<file path="config.mk">
export PLATFORM = asap7
export DESIGN_NAME = id_issue_queue
export DESIGN_NICKNAME = d
export VERILOG_FILES = /design/src/rtl/id_issue_queue.sv
export SDC_FILE = /design/constraint.sdc
export NUM_CORES = 1
export LEC_CHECK = 0
export BUFFER_PORTS_ARGS = -buffer_cell BUFx2_ASAP7_75t_R
export CORE_MARGIN = 1.5
export CORE_UTILIZATION = 30
export CORNER = BC
export DETAILED_ROUTE_END_ITERATION = 7
export PLACE_DENSITY = 0.49
export SYNTH_ARGS = -nofsm -noshare
export SYNTH_HDL_FRONTEND = slang
export SYNTH_SLANG_ARGS = --single-unit
</file>
<file path="constraint.sdc">
# times in ps, capacitances in fF
create_clock -name clk -period 440 [get_ports clk]
set_clock_uncertainty 5 [all_clocks]
set_input_delay 44 -clock clk [delete_from_list [all_inputs] [get_ports clk]]
set_output_delay 44 -clock clk [all_outputs]
set_load 3 [all_outputs]
</file>
<file path="src/rtl/id_issue_queue.sv">
// rtl/id_issue_queue.sv - decode-side issue queue: byte swap, operand forwarding, load-use stall, registered issue stage
// Optional feature macro: ID_PERF_CNT_EN adds saturating perf_stall/perf_issue counters.
module id_issue_queue #(
  parameter int DEPTH      = 4,
  parameter int NFWD       = 2,
  parameter bit SWAP_BYTES = 1'b1
) (
  input  logic             clk,
  input  logic             rst_n,
  input  logic             in_valid,
  output logic             in_ready,
  input  logic [31:0]      in_inst,
  input  logic [31:0]      in_pc,
  input  logic             in_delay,
  input  logic             flush,
  output logic [31:0]      head_inst,
  input  logic             head_rreg1,
  input  logic             head_rreg2,
  output logic [4:0]       ra1,
  output logic [4:0]       ra2,
  input  logic [31:0]      rd1,
  input  logic [31:0]      rd2,
  input  logic [NFWD-1:0]  fwd_wreg,
  input  logic [NFWD-1:0]  fwd_mreg,
  input  logic [5*NFWD-1:0]  fwd_wa,
  input  logic [32*NFWD-1:0] fwd_wd,
  output logic             out_valid,
  input  logic             out_ready,
  output logic [31:0]      out_inst,
  output logic [31:0]      out_pc,
  output logic             out_delay,
  output logic [31:0]      out_src1,
  output logic [31:0]      out_src2,
  output logic             stall_ld
`ifdef ID_PERF_CNT_EN
  ,
  output logic [31:0]      perf_stall,
  output logic [31:0]      perf_issue
`endif
);
  localparam int AW = $clog2(DEPTH);

  logic [31:0]      mem_inst [DEPTH];
  logic [31:0]      mem_pc   [DEPTH];
  logic [DEPTH-1:0] mem_delay;
  logic [AW:0]      wr_ptr, rd_ptr;
  logic             empty, full, push, fire;
  logic [31:0]      in_swapped, head_pc;
  logic             head_delay;
  logic [31:0]      val1, val2, src1, src2;
  logic             ld1, ld2;

  assign empty    = (wr_ptr == rd_ptr);
  assign full     = (wr_ptr[AW] != rd_ptr[AW]) && (wr_ptr[AW-1:0] == rd_ptr[AW-1:0]);
  assign in_ready = ~full;
  assign push     = in_valid & ~full & ~flush;

  assign in_swapped = SWAP_BYTES ? {in_inst[7:0], in_inst[15:8], in_inst[23:16], in_inst[31:24]}
                                 : in_inst;

  assign head_inst  = empty ? 32'h0 : mem_inst[rd_ptr[AW-1:0]];
  assign head_pc    = mem_pc[rd_ptr[AW-1:0]];
  assign head_delay = mem_delay[rd_ptr[AW-1:0]];
  assign ra1        = head_inst[25:21];
  assign ra2        = head_inst[20:16];

  // Scan oldest to youngest so the lowest-index (youngest) match overrides.
  always_comb begin
    val1 = rd1;
    val2 = rd2;
    ld1  = 1'b0;
    ld2  = 1'b0;
    for (int k = NFWD - 1; k >= 0; k--) begin
      if (fwd_wreg[k] && (fwd_wa[5*k +: 5] == ra1) && (ra1 != 5'd0)) begin
        val1 = fwd_wd[32*k +: 32];
        ld1  = fwd_mreg[k];
      end
      if (fwd_wreg[k] && (fwd_wa[5*k +: 5] == ra2) && (ra2 != 5'd0)) begin
        val2 = fwd_wd[32*k +: 32];
        ld2  = fwd_mreg[k];
      end
    end
  end

  assign src1     = (head_rreg1 && (ra1 != 5'd0)) ? val1 : 32'h0;
  assign src2     = (head_rreg2 && (ra2 != 5'd0)) ? val2 : 32'h0;
  assign stall_ld = ~empty & ((head_rreg1 & ld1) | (head_rreg2 & ld2));
  assign fire     = ~empty & ~stall_ld & (~out_valid | out_ready);

  always_ff @(posedge clk or negedge rst_n) begin
    if (!rst_n) begin
      wr_ptr <= '0;
      rd_ptr <= '0;
    end else if (flush) begin
      wr_ptr <= '0;
      rd_ptr <= '0;
    end else begin
      if (push) wr_ptr <= wr_ptr + (AW+1)'(1);
      if (fire) rd_ptr <= rd_ptr + (AW+1)'(1);
    end
  end

  // Storage needs no reset: empty pointers mask stale entries.
  always_ff @(posedge clk) begin
    if (push) begin
      mem_inst[wr_ptr[AW-1:0]]  <= in_swapped;
      mem_pc[wr_ptr[AW-1:0]]    <= in_pc;
      mem_delay[wr_ptr[AW-1:0]] <= in_delay;
    end
  end

  always_ff @(posedge clk or negedge rst_n) begin
    if (!rst_n) begin
      out_valid <= 1'b0;
      out_inst  <= 32'h0;
      out_pc    <= 32'h0;
      out_delay <= 1'b0;
      out_src1  <= 32'h0;
      out_src2  <= 32'h0;
    end else if (flush) begin
      out_valid <= 1'b0;
      out_inst  <= 32'h0;
      out_pc    <= 32'h0;
      out_delay <= 1'b0;
      out_src1  <= 32'h0;
      out_src2  <= 32'h0;
    end else if (fire) begin
      out_valid <= 1'b1;
      out_inst  <= head_inst;
      out_pc    <= head_pc;
      out_delay <= head_delay;
      out_src1  <= src1;
      out_src2  <= src2;
    end else if (out_ready) begin
      out_valid <= 1'b0;
    end
  end

`ifdef ID_PERF_CNT_EN
  always_ff @(posedge clk or negedge rst_n) begin
    if (!rst_n) begin
      perf_stall <= 32'h0;
      perf_issue <= 32'h0;
    end else begin
      if (stall_ld && (perf_stall != 32'hFFFF_FFFF)) perf_stall <= perf_stall + 32'd1;
      if (fire && (perf_issue != 32'hFFFF_FFFF))     perf_issue <= perf_issue + 32'd1;
    end
  end
`endif

endmodule
</file>
==> results of run 1 <==
==> what timing repair did <==
| action | CTS | global route |
|---|---|---|
| hold buffers | 199 | 0 |
| endpoints found under the setup margin | 1 | 1 |
| setup buffers | 0 | 1 |
| hold endpoints to repair | 377 | 0 |
| pin swaps | 0 | 2 |
| gates resized for setup | 1 | 4 |
==> stage by stage <==
stage	instances	area (um2)	total power, uW
floorplan	2405	293	5030
global placement	2944	322	5620
detailed placement	2944	322	5630
CTS	3184	345	6750
global route	3185	346	6970
finish	3185	346	6720
==> layer usage <==
layer,global-route usage [%],part of all wire (%),up-vias
M1,-,-,8524
M2,20.4,42,12500
M3,15.8,44,1226
M4,3.01,10,207
M5,1.83,3.6,2
M6,0,0,0
M7,0,0,-
==> final timing paths <==
check                      slack [ps]                       end                      from
max                                16                  stall_ld     wr_ptr[1]$_DFFE_PN0P_
min                                 6   mem_pc[2][19]$_DFFE_PP_                 in_pc[19]
max in group asynchronous         308  out_src2[17]$_DFFE_PN0P_                     rst_n
max reg2reg                        25  out_src1[10]$_DFFE_PN0P_     wr_ptr[0]$_DFFE_PN0P_
min in group asynchronous          13  out_inst[18]$_DFFE_PN0P_                     rst_n
min reg2reg                        42  out_src2[13]$_DFFE_PN0P_  out_src2[13]$_DFFE_PN0P_
==> registers in the layout, indices dropped and copies added, names as in the netlist, 4 cells and up <==
register	count
out_pc	32
mem_delay	4
mem_inst	128
out_inst	32
out_src2	32
mem_pc	128
out_src1	32
==> cell usage after synthesis, types with 9 or more instances <==
| cell | n |
|---|---|
| NAND2x1 | 135 |
| OR2x2 | 104 |
| OA21x2 | 33 |
| INVx1 | 300 |
| AOI211x1 | 11 |
| OA211x2 | 134 |
| DFFASRHQNx1 | 136 |
| DFFHQNx1 | 260 |
| OAI21x1 | 39 |
| OR3x1 | 40 |
| BUFx2 | 160 |
| AO32x1 | 66 |
| BUFx3 | 12 |
| NOR2x1 | 269 |
| AO21x1 | 364 |
| AND3x1 | 79 |
| XNOR2x2 | 9 |
| AND2x2 | 74 |
==> power by group through the flow <==
stage | combinational, uW | sequential [uW] | clock [uW]
6_report | 3190 | 2460 | 1070
5_1_grt | 3350 | 2490 | 1130
4_1_cts | 3200 | 2460 | 1090
3_5_place_dp | 3130 | 2500 | 0
3_3_place_gp | 3120 | 2500 | 0
2_1_floorplan | 2560 | 2470 | 0
==> critical path: stages (launching register included) <==
cell         delay (ps)
DFFASRHQNx1          63
XOR2x1               29
OR3x2                46
OA21x2               28
OA211x2              24
OA211x2              24
AND3x2               16
AO21x1               19
AO32x1               23
BUFx2                18
==> logic make-up (layout without fill, tap and decap cells) <==
logic type	count (synthesis)	count (layout)	share of synthesized area, %
DFF	396	396	44.3
buffers and inverters	481	975	9.41
other	1	136	0.0152
AOI/OAI and AO/OA	654	654	23.1
xor gates and xnor gates	16	16	0.898
and+or+nand+nor	722	722	22.2
==> layout make-up <==
cell class              instances  area share, %
repair buffers                633           13.9
flip-flops and latches        396           36.8
well taps                     286           2.41
clock buffers                  35           2.62
multi-input cells            1392           38.6
tie cells                     136           1.72
inverters                     301           3.83
clock inverters                 6          0.118
==> results.yml, run 1 <==
run_status:
  status: "complete, no violations"
final_layout:
  n_antenna_cell: 0
  syn_to_final_growth_pct: 20.3
  multi_input_area_um2: 133
  fin_util_pct: 36.4
  final_nets: 3097
  nFillCells: 4764
  final_cell_mix: "587 x BUFx2, 364 x AO21x1, 300 x INVx1"
  layout_commonest_cell: "BUFx2"
  regArea_um2: 127
  drive_gt1_share_pct: 36.1
setup_path:
  worstSetupEndpointType: "output pin"
  crit_required_ps: 391
  arrival_ps: 375
  cp_max_fo: 20
  critPathLaunchType: "flip-flop"
  reg2regPathDepth: 10
  worstSetupPathType: "flip-flop to output pin"
die:
  rows: 114
  die_h_um: 33.9
  fp.dieW_um: 33.9
  pin_count: 388
  initial_core_util_pct: 30.2
  coreArea_um2: 951
  dieArea_mm2: 0.00115
sta:
  drv_slew: 0
  finalSetupViolations: 0
  worst_pin_slew_ps: 289
  fin_tns_setup_ps: 0
  setup_ws_ps: 15.9
  timing.final.crit_share_pct: 96.4
  fmax_ghz: 2.36
  hold_viol_final: 0
  maxSlewHeadroom_pct: 9.80
  worst_hold_slack_ps: 5.94
  final.min_clock_period_ps: 424
detailed_routing:
  wl_m3_um: 3650
  m2_length_um: 3550
  postRouteWirelength_um: 8360
  wl_per_cell_um: 2.63
  dr_wl_m4_um: 859
  drt_iter0_drc: 568
  drc: 0
  vias: 22400
  first_pass_iters: 4
  via_per_inst: 7.05
  antenna_left: 0
grt:
  grt_max_degree: 113
  grt_pass1_wl_um: 12300
  grt_pass1_vias: 20400
  grt_overflow: 0
  grt_usage_pct: 8.38
clock_network:
  clkSlewWorstSetupHoldPaths_ps: 14
  clkSinkCount: 396
  clk_path_buf_depth: 3
  cts_buffers: 23
  clk_latency_ps: 74
  cts_root_buf: "BUFx8"
  cts_tree: "done"
  htreeDepth: 1
hold_path:
  hold_depth: 4
  hold_class: "primary input to flip-flop"
pwr:
  power_density_mw_per_mm2: 19400
  combPwrFrac_pct: 47.4
  clkPwrFrac_pct: 16.0
  intPower_uw: 4250
  swShare_pct: 36.8
  ir_drop_v: 0.00465
  power_frac_seq_pct: 36.6
  p_leak_uw: 0.200
  p_sw_uw: 2480
logic_synthesis:
  synthFlopType: "DFFHQNx1"
  syn_inst: 2270
  synth_largest_area_cell: "DFFHQNx1"
  syn_avg_cell_area_um2: 0.127
  synth_top_area_share_pct: 26.4
  synth_area_um2: 287
  synth_cell_type_count: 36
  ys_seq_elements: 396
  yosysWarnings: 1
  ys_seq_area_share_pct: 44.3
  netlist_top_cells_area: "DFFHQNx1 26%, DFFASRHQNx1 18%, AO21x1 11%"
  async_reset_ff_share_pct: 34.3
place:
  hpwl_um: 5820
  pre_cts_ws_ps: 30.2
  port_buffers: 387
  place_congestion: 0.574
job:
  cap_violations: 0
No activity file was read; power rests on OpenSTA's default activity.
==> run 2, diff against run 1 <==
--- a/config.mk
+++ b/config.mk
@@ -11,6 +11,7 @@
 export CORNER = BC
 export DETAILED_ROUTE_END_ITERATION = 7
 export PLACE_DENSITY = 0.49
+export RECOVER_POWER = 25
 export SYNTH_ARGS = -nofsm -noshare
 export SYNTH_HDL_FRONTEND = slang
 export SYNTH_SLANG_ARGS = --single-unit
==> run 2 against run 1 <==
Net effect: register-to-register slack about the same; cell count is the same; wire length about the same; first-iteration DRC count decreased by 1.9%; fmax hardly changed; die area stayed put; total power about the same; sequential share of layout area is essentially flat.
==> results.yml, run 2 (synthesis gave the netlist of run 1 again) <==
sta:
  drv_slew: 0
  worst_hold_slack_ps: 5.94
  finalSetupViolations: 0
  final.min_clock_period_ps: 424
  maxSlewHeadroom_pct: 9.79
  hold_viol_final: 0
  fmax_ghz: 2.36
  timing.final.crit_share_pct: 96.4
  worst_pin_slew_ps: 289
clock_network:
  clkSlewWorstSetupHoldPaths_ps: 14
  clk_path_buf_depth: 3
  clkSinkCount: 396
  clk_latency_ps: 74
  cts_tree: "done"
  htreeDepth: 1
  cts_root_buf: "BUFx8"
  cts_buffers: 23
setup_path:
  crit_buf_inv: 1
  critPathLaunchType: "flip-flop"
  crit_required_ps: 391
  worstSetupEndpointType: "output pin"
  path_cells: "XOR2x1 -> OR3x2 -> OA21x2 -> OA211x2 -> OA211x2 -> AND3x2 -> AO21x1 -> AO32x1 -> BUFx2"
  arrival_ps: 375
  cp_top_family: "compound AO/OA/AOI/OAI gates"
  r2r_start: "wr_ptr[0]$_DFFE_PN0P_"
  crit_path_start: "wr_ptr[1]$_DFFE_PN0P_"
  worstSetupPathType: "flip-flop to output pin"
  cp_max_fo: 20
  crit_slowest_cell: "DFFASRHQNx1"
  crit_path_max_incr_delay_ps: 63
  timing.critical_path.mode_cell: "OA211x2"
detailed_routing:
  wl_per_cell_um: 2.62
  antenna_left: 0
  drt_iter0_drc: 557
  via_per_inst: 7.05
  drc: 0
  postRouteWirelength_um: 8360
  first_pass_iters: 4
  vias: 22500
final_layout:
  final_nets: 3097
  n_antenna_cell: 0
  stdcell_count: 3185
  nFillCells: 4766
  final_area_um2: 345
  multi_input_area_um2: 133
  final_cell_mix: "591 x BUFx2, 364 x AO21x1, 300 x INVx1"
  layout_commonest_cell: "BUFx2"
  regArea_um2: 127
  drive_gt1_share_pct: 36.1
  syn_to_final_growth_pct: 20.3
grt:
  grt_max_degree: 113
  grt_pass1_vias: 20400
  grt_usage_pct: 8.38
  grt_overflow: 0
  grt_pass1_wl_um: 12300
die:
  die_h_um: 33.9
  initial_core_util_pct: 30.2
  pin_count: 388
  rows: 114
  dieArea_mm2: 0.00115
  coreArea_um2: 951
  fp.dieW_um: 33.9
hold_path:
  min_from: "in_pc[19]"
  hold_class: "primary input to flip-flop"
place:
  dpl_cell_area_um2: 322
  dpl.cell_count: 2944
  place_congestion: 0.574
  port_buffers: 387
  hpwl_um: 5820
job:
  cap_violations: 0
pwr:
  ir_drop_v: 0.00465
  power_density_mw_per_mm2: 19500
  p_leak_uw: 0.200
run_status:
  status: "complete, no violations"
run 2: cell count changes in the layout (fill, tap and decap cells not counted):
cell / delta
BUFx2: +4
BUFx3: -2
BUFx6f: -2
run 2: repair_timing:
item,in CTS,in global routing
endpoints found under the hold margin,377,0
setup buffers,0,1
pin swaps,0,2
resized for setup,1,4
hold buffers,199,0
setup endpoints to repair,1,1
run 2: metrics by stage:
stage	setup TNS, ps	power, uW	utilization (%)	setup WS (ps)
5_1_grt	-0.364	6970	36.3	-0.364
3_3_place_gp	0	5620	33.8	37.5
3_5_place_dp	0	5630	33.8	30.2
2_1_floorplan	0	5030	-	87.2
4_1_cts	0	6750	36.3	2.34
6_report	0	6720	36.3	16.0
run 2: power by group:
| part | internal, uW | switching, uW | leakage (uW) |
|---|---|---|---|
| combinational | 1550 | 1640 | 0.138 |
| clock | 578 | 495 | 0.00912 |
| sequential | 2120 | 340 | 0.0528 |
| total | 4240 | 2480 | 0.200 |
run 2: final cells by class:
| type | count | share of cell area, % |
|---|---|---|
| Timing Repair Buffer | 633 | 13.9 |
| Multi-Input combinational cell | 1392 | 38.6 |
| Clock buffer | 35 | 2.62 |
| Clock inverter | 6 | 0.118 |
| Sequential cell | 396 | 36.9 |
| Tie cell | 136 | 1.72 |
| Inverter | 301 | 3.83 |
| Tap cell | 286 | 2.41 |
run 2: worst paths after layout:
| kind | end | slack [ps] | depth (start not counted) |
|---|---|---|---|
| worst max-delay path | stall_ld | 16 | 9 |
| worst min-delay path | mem_pc[2][19]$_DFFE_PP_ | 6 | 4 |
| worst max register to register | out_src1[10]$_DFFE_PN0P_ | 26 | 10 |
| worst min register to register | out_src2[13]$_DFFE_PN0P_ | 42 | 2 |
| max in group asynchronous | out_src2[17]$_DFFE_PN0P_ | 257 | 5 |
| min in group asynchronous | out_inst[18]$_DFFE_PN0P_ | 28 | 4 |
run 2: routing by layer:
layer  GRT usage, %  vias up  wire, um
M1                -     8524         -
M2             20.4    12500      3550
M3             15.8     1239      3640
M4             3.01      207       864
M5             1.83        2       302
M6                0        0         0
M7                0        -         0
run 2: worst register-to-register path, delay by kind of cell, from the launching register on:
kind / cells / stage delay [ps]
AND/OR/NAND/NOR: 4 / 105
AO/OA/AOI/OAI: 3 / 147
buffers and inverters: 2 / 40
flip-flops: 1 / 60
XOR/XNOR: 1 / 38
==> run 3, diff against run 2 <==
--- a/config.mk
+++ b/config.mk
@@ -7,10 +7,10 @@
 export LEC_CHECK = 0
 export BUFFER_PORTS_ARGS = -buffer_cell BUFx2_ASAP7_75t_R
 export CORE_MARGIN = 1.5
-export CORE_UTILIZATION = 30
+export CORE_UTILIZATION = 56
 export CORNER = BC
 export DETAILED_ROUTE_END_ITERATION = 7
-export PLACE_DENSITY = 0.49
+export PLACE_DENSITY = 0.8
 export RECOVER_POWER = 25
 export SYNTH_ARGS = -nofsm -noshare
 export SYNTH_HDL_FRONTEND = slang
==> run 3 against run 2 <==
Net effect: worst hold slack worse by 1.1 ps; global-route usage is 4.2 points higher; cell count is 5.1% lower; wire length is 15% lower; first-iteration DRC count is 3.2% lower; non-clock buffer count is 39 lower; fmax is 1.5% lower; combinational power is 2% lower; sequential cell count stayed put; largest cell class unchanged.
==> results.yml, run 3 (synthesis gave the netlist of run 1 again) <==
detailed_routing:
  antenna_left: 0
  first_pass_iters: 4
  drc: 0
  vias: 22300
  wl_per_cell_um: 2.36
  postRouteWirelength_um: 7150
  drt_iter0_drc: 539
  via_per_inst: 7.38
pwr:
  power_frac_seq_pct: 37.4
  power_density_mw_per_mm2: 19500
  p_sw_uw: 2430
  ir_drop_v: 0.00822
  intPower_uw: 4160
  p_leak_uw: 0.197
  p_total_uw: 6590
  swShare_pct: 36.9
  combPwrFrac_pct: 47.4
  clkPwrFrac_pct: 15.2
clock_network:
  postCtsSetupBuffers: 0
  clk_latency_ps: 73
  cts_tree: "done"
  htreeDepth: 1
  clkSlewWorstSetupHoldPaths_ps: 14
  cts_buffers: 21
  cts_root_buf: "BUFx8"
  clk_path_buf_depth: 3
  clkSinkCount: 396
die:
  initial_core_util_pct: 56.6
  pin_count: 388
  rows: 83
  dieArea_um2: 658
  die_h_um: 25.6
  fp.dieW_um: 25.6
  coreArea_um2: 507
sta:
  finalSetupViolations: 0
  worst_pin_slew_ps: 208
  fmax_ghz: 2.32
  fin_tns_setup_ps: 0
  final.min_clock_period_ps: 431
  timing.final.crit_share_pct: 97.8
  rsz0062_at_grt: "no"
  drv_slew: 0
  maxSlewHeadroom_pct: 34.9
  hold_viol_final: 0
final_layout:
  drive_gt1_share_pct: 35.2
  layout_commonest_cell: "BUFx2"
  final_cell_mix: "558 x BUFx2, 364 x AO21x1, 298 x INVx1"
  n_antenna_cell: 0
  final_nets: 3056
  syn_to_final_growth_pct: 17.8
setup_path:
  worstSetupPathType: "flip-flop to output pin"
  crit_slowest_cell: "OA211x2"
  crit_path_max_incr_delay_ps: 54
  timing.critical_path.mode_cell: "BUFx6f"
  cp_max_fo: 87
  crit_required_ps: 391
  arrival_ps: 382
  cp_top_family: "buffers and inverters"
  crit_buf_inv: 4
  path_cells: "BUFx6f -> BUFx6f -> BUFx16f -> OA211x2 -> OA21x2 -> BUFx2"
  critPathLaunchType: "flip-flop"
  worstSetupEndpointType: "output pin"
place:
  port_buffers: 387
  hpwl_um: 4900
  place_congestion: 0.610
grt:
  grt_pass1_vias: 20100
  grt_max_degree: 139
  grt_pass1_wl_um: 10700
  grt_usage_pct: 12.6
  grt_overflow: 0
job:
  cap_violations: 0
run_status:
  status: "complete, no violations"
hold_path:
  hold_class: "primary input to flip-flop"
## run 3: cell count changes in the layout (fill, tap and decap cells not counted), moves of 2 or more
cell	before	now
BUFx2	591	558
BUFx3	26	23
BUFx4f	5	1
INVx1	300	298
## run 3: metrics by stage
| step | instances | utilization, % | hold slack (ps) | setup slack (ps) | area, um2 |
|---|---|---|---|---|---|
| floorplan | 2405 | - | 22.1 | 87.2 | 293 |
| global placement | 2818 | 62.6 | 41.0 | 48.1 | 317 |
| detailed placement | 2818 | 62.6 | 41.3 | 44.3 | 317 |
| CTS | 3020 | 66.7 | 0.364 | 0.140 | 338 |
| global route | 3022 | 66.7 | 2.48 | 4.51 | 338 |
| finish | 3022 | 66.7 | 4.85 | 9.46 | 338 |
## run 3: worst paths after layout
check                                      endpoint  slack, ps  cells after the start                     start
max                                    head_inst[8]          9                      6     rd_ptr[1]$_DFFE_PN0P_
min                           wr_ptr[1]$_DFFE_PN0P_          5                      4                  in_valid
max reg2reg                 out_src1[8]$_DFFE_PN0P_         36                     11     wr_ptr[0]$_DFFE_PN0P_
min reg2reg                out_src2[23]$_DFFE_PN0P_         41                      2  out_src2[23]$_DFFE_PN0P_
max in group asynchronous     out_pc[5]$_DFFE_PN0P_        257                      3                     rst_n
min in group asynchronous  out_src1[16]$_DFFE_PN0P_         22                      2                     rst_n
## run 3: repair_timing
action                                  4_1_cts  5_1_grt
hold buffers                                165        1
endpoints found under the setup margin        0        1
gates resized for setup                       0        5
endpoints found under the hold margin       366        2
## run 3: per-layer routing
metal | track usage (%) | share of wire, % | routed length (um)
M2 | 30.3 | 35 | 2500
M3 | 25.6 | 47 | 3330
M4 | 3.37 | 15 | 1100
M5 | 2.36 | 3.0 | 215
M6 | 0 | 0 | 0
M7 | 0 | 0 | 0
## run 3: power by group through the flow
| stage | clock network [uW] | registers [uW] | logic [uW] |
|---|---|---|---|
| 3_5_place_dp | 0 | 2500 | 3070 |
| 5_1_grt | 1040 | 2490 | 3260 |
| 4_1_cts | 1010 | 2470 | 3110 |
| 2_1_floorplan | 0 | 2470 | 2560 |
| 6_report | 1000 | 2460 | 3120 |
| 3_3_place_gp | 0 | 2490 | 3040 |
## run 3: layout make-up
type | instances | area, um2
flip-flops and latches | 396 | 127
clock buffers | 30 | 8.08
well taps | 166 | 4.84
inverters | 301 | 13.2
repair buffers | 594 | 45.0
tie cells | 136 | 5.95
multi-input cells | 1392 | 133
fillers | 2622 | 169
clock inverters | 7 | 0.612
## run 3: tightest hold or removal path, delay by kind of cell
family | cells | cell delay, ps
buf+inv | 1 | 12
simple gates | 2 | 27
compound gates | 1 | 8
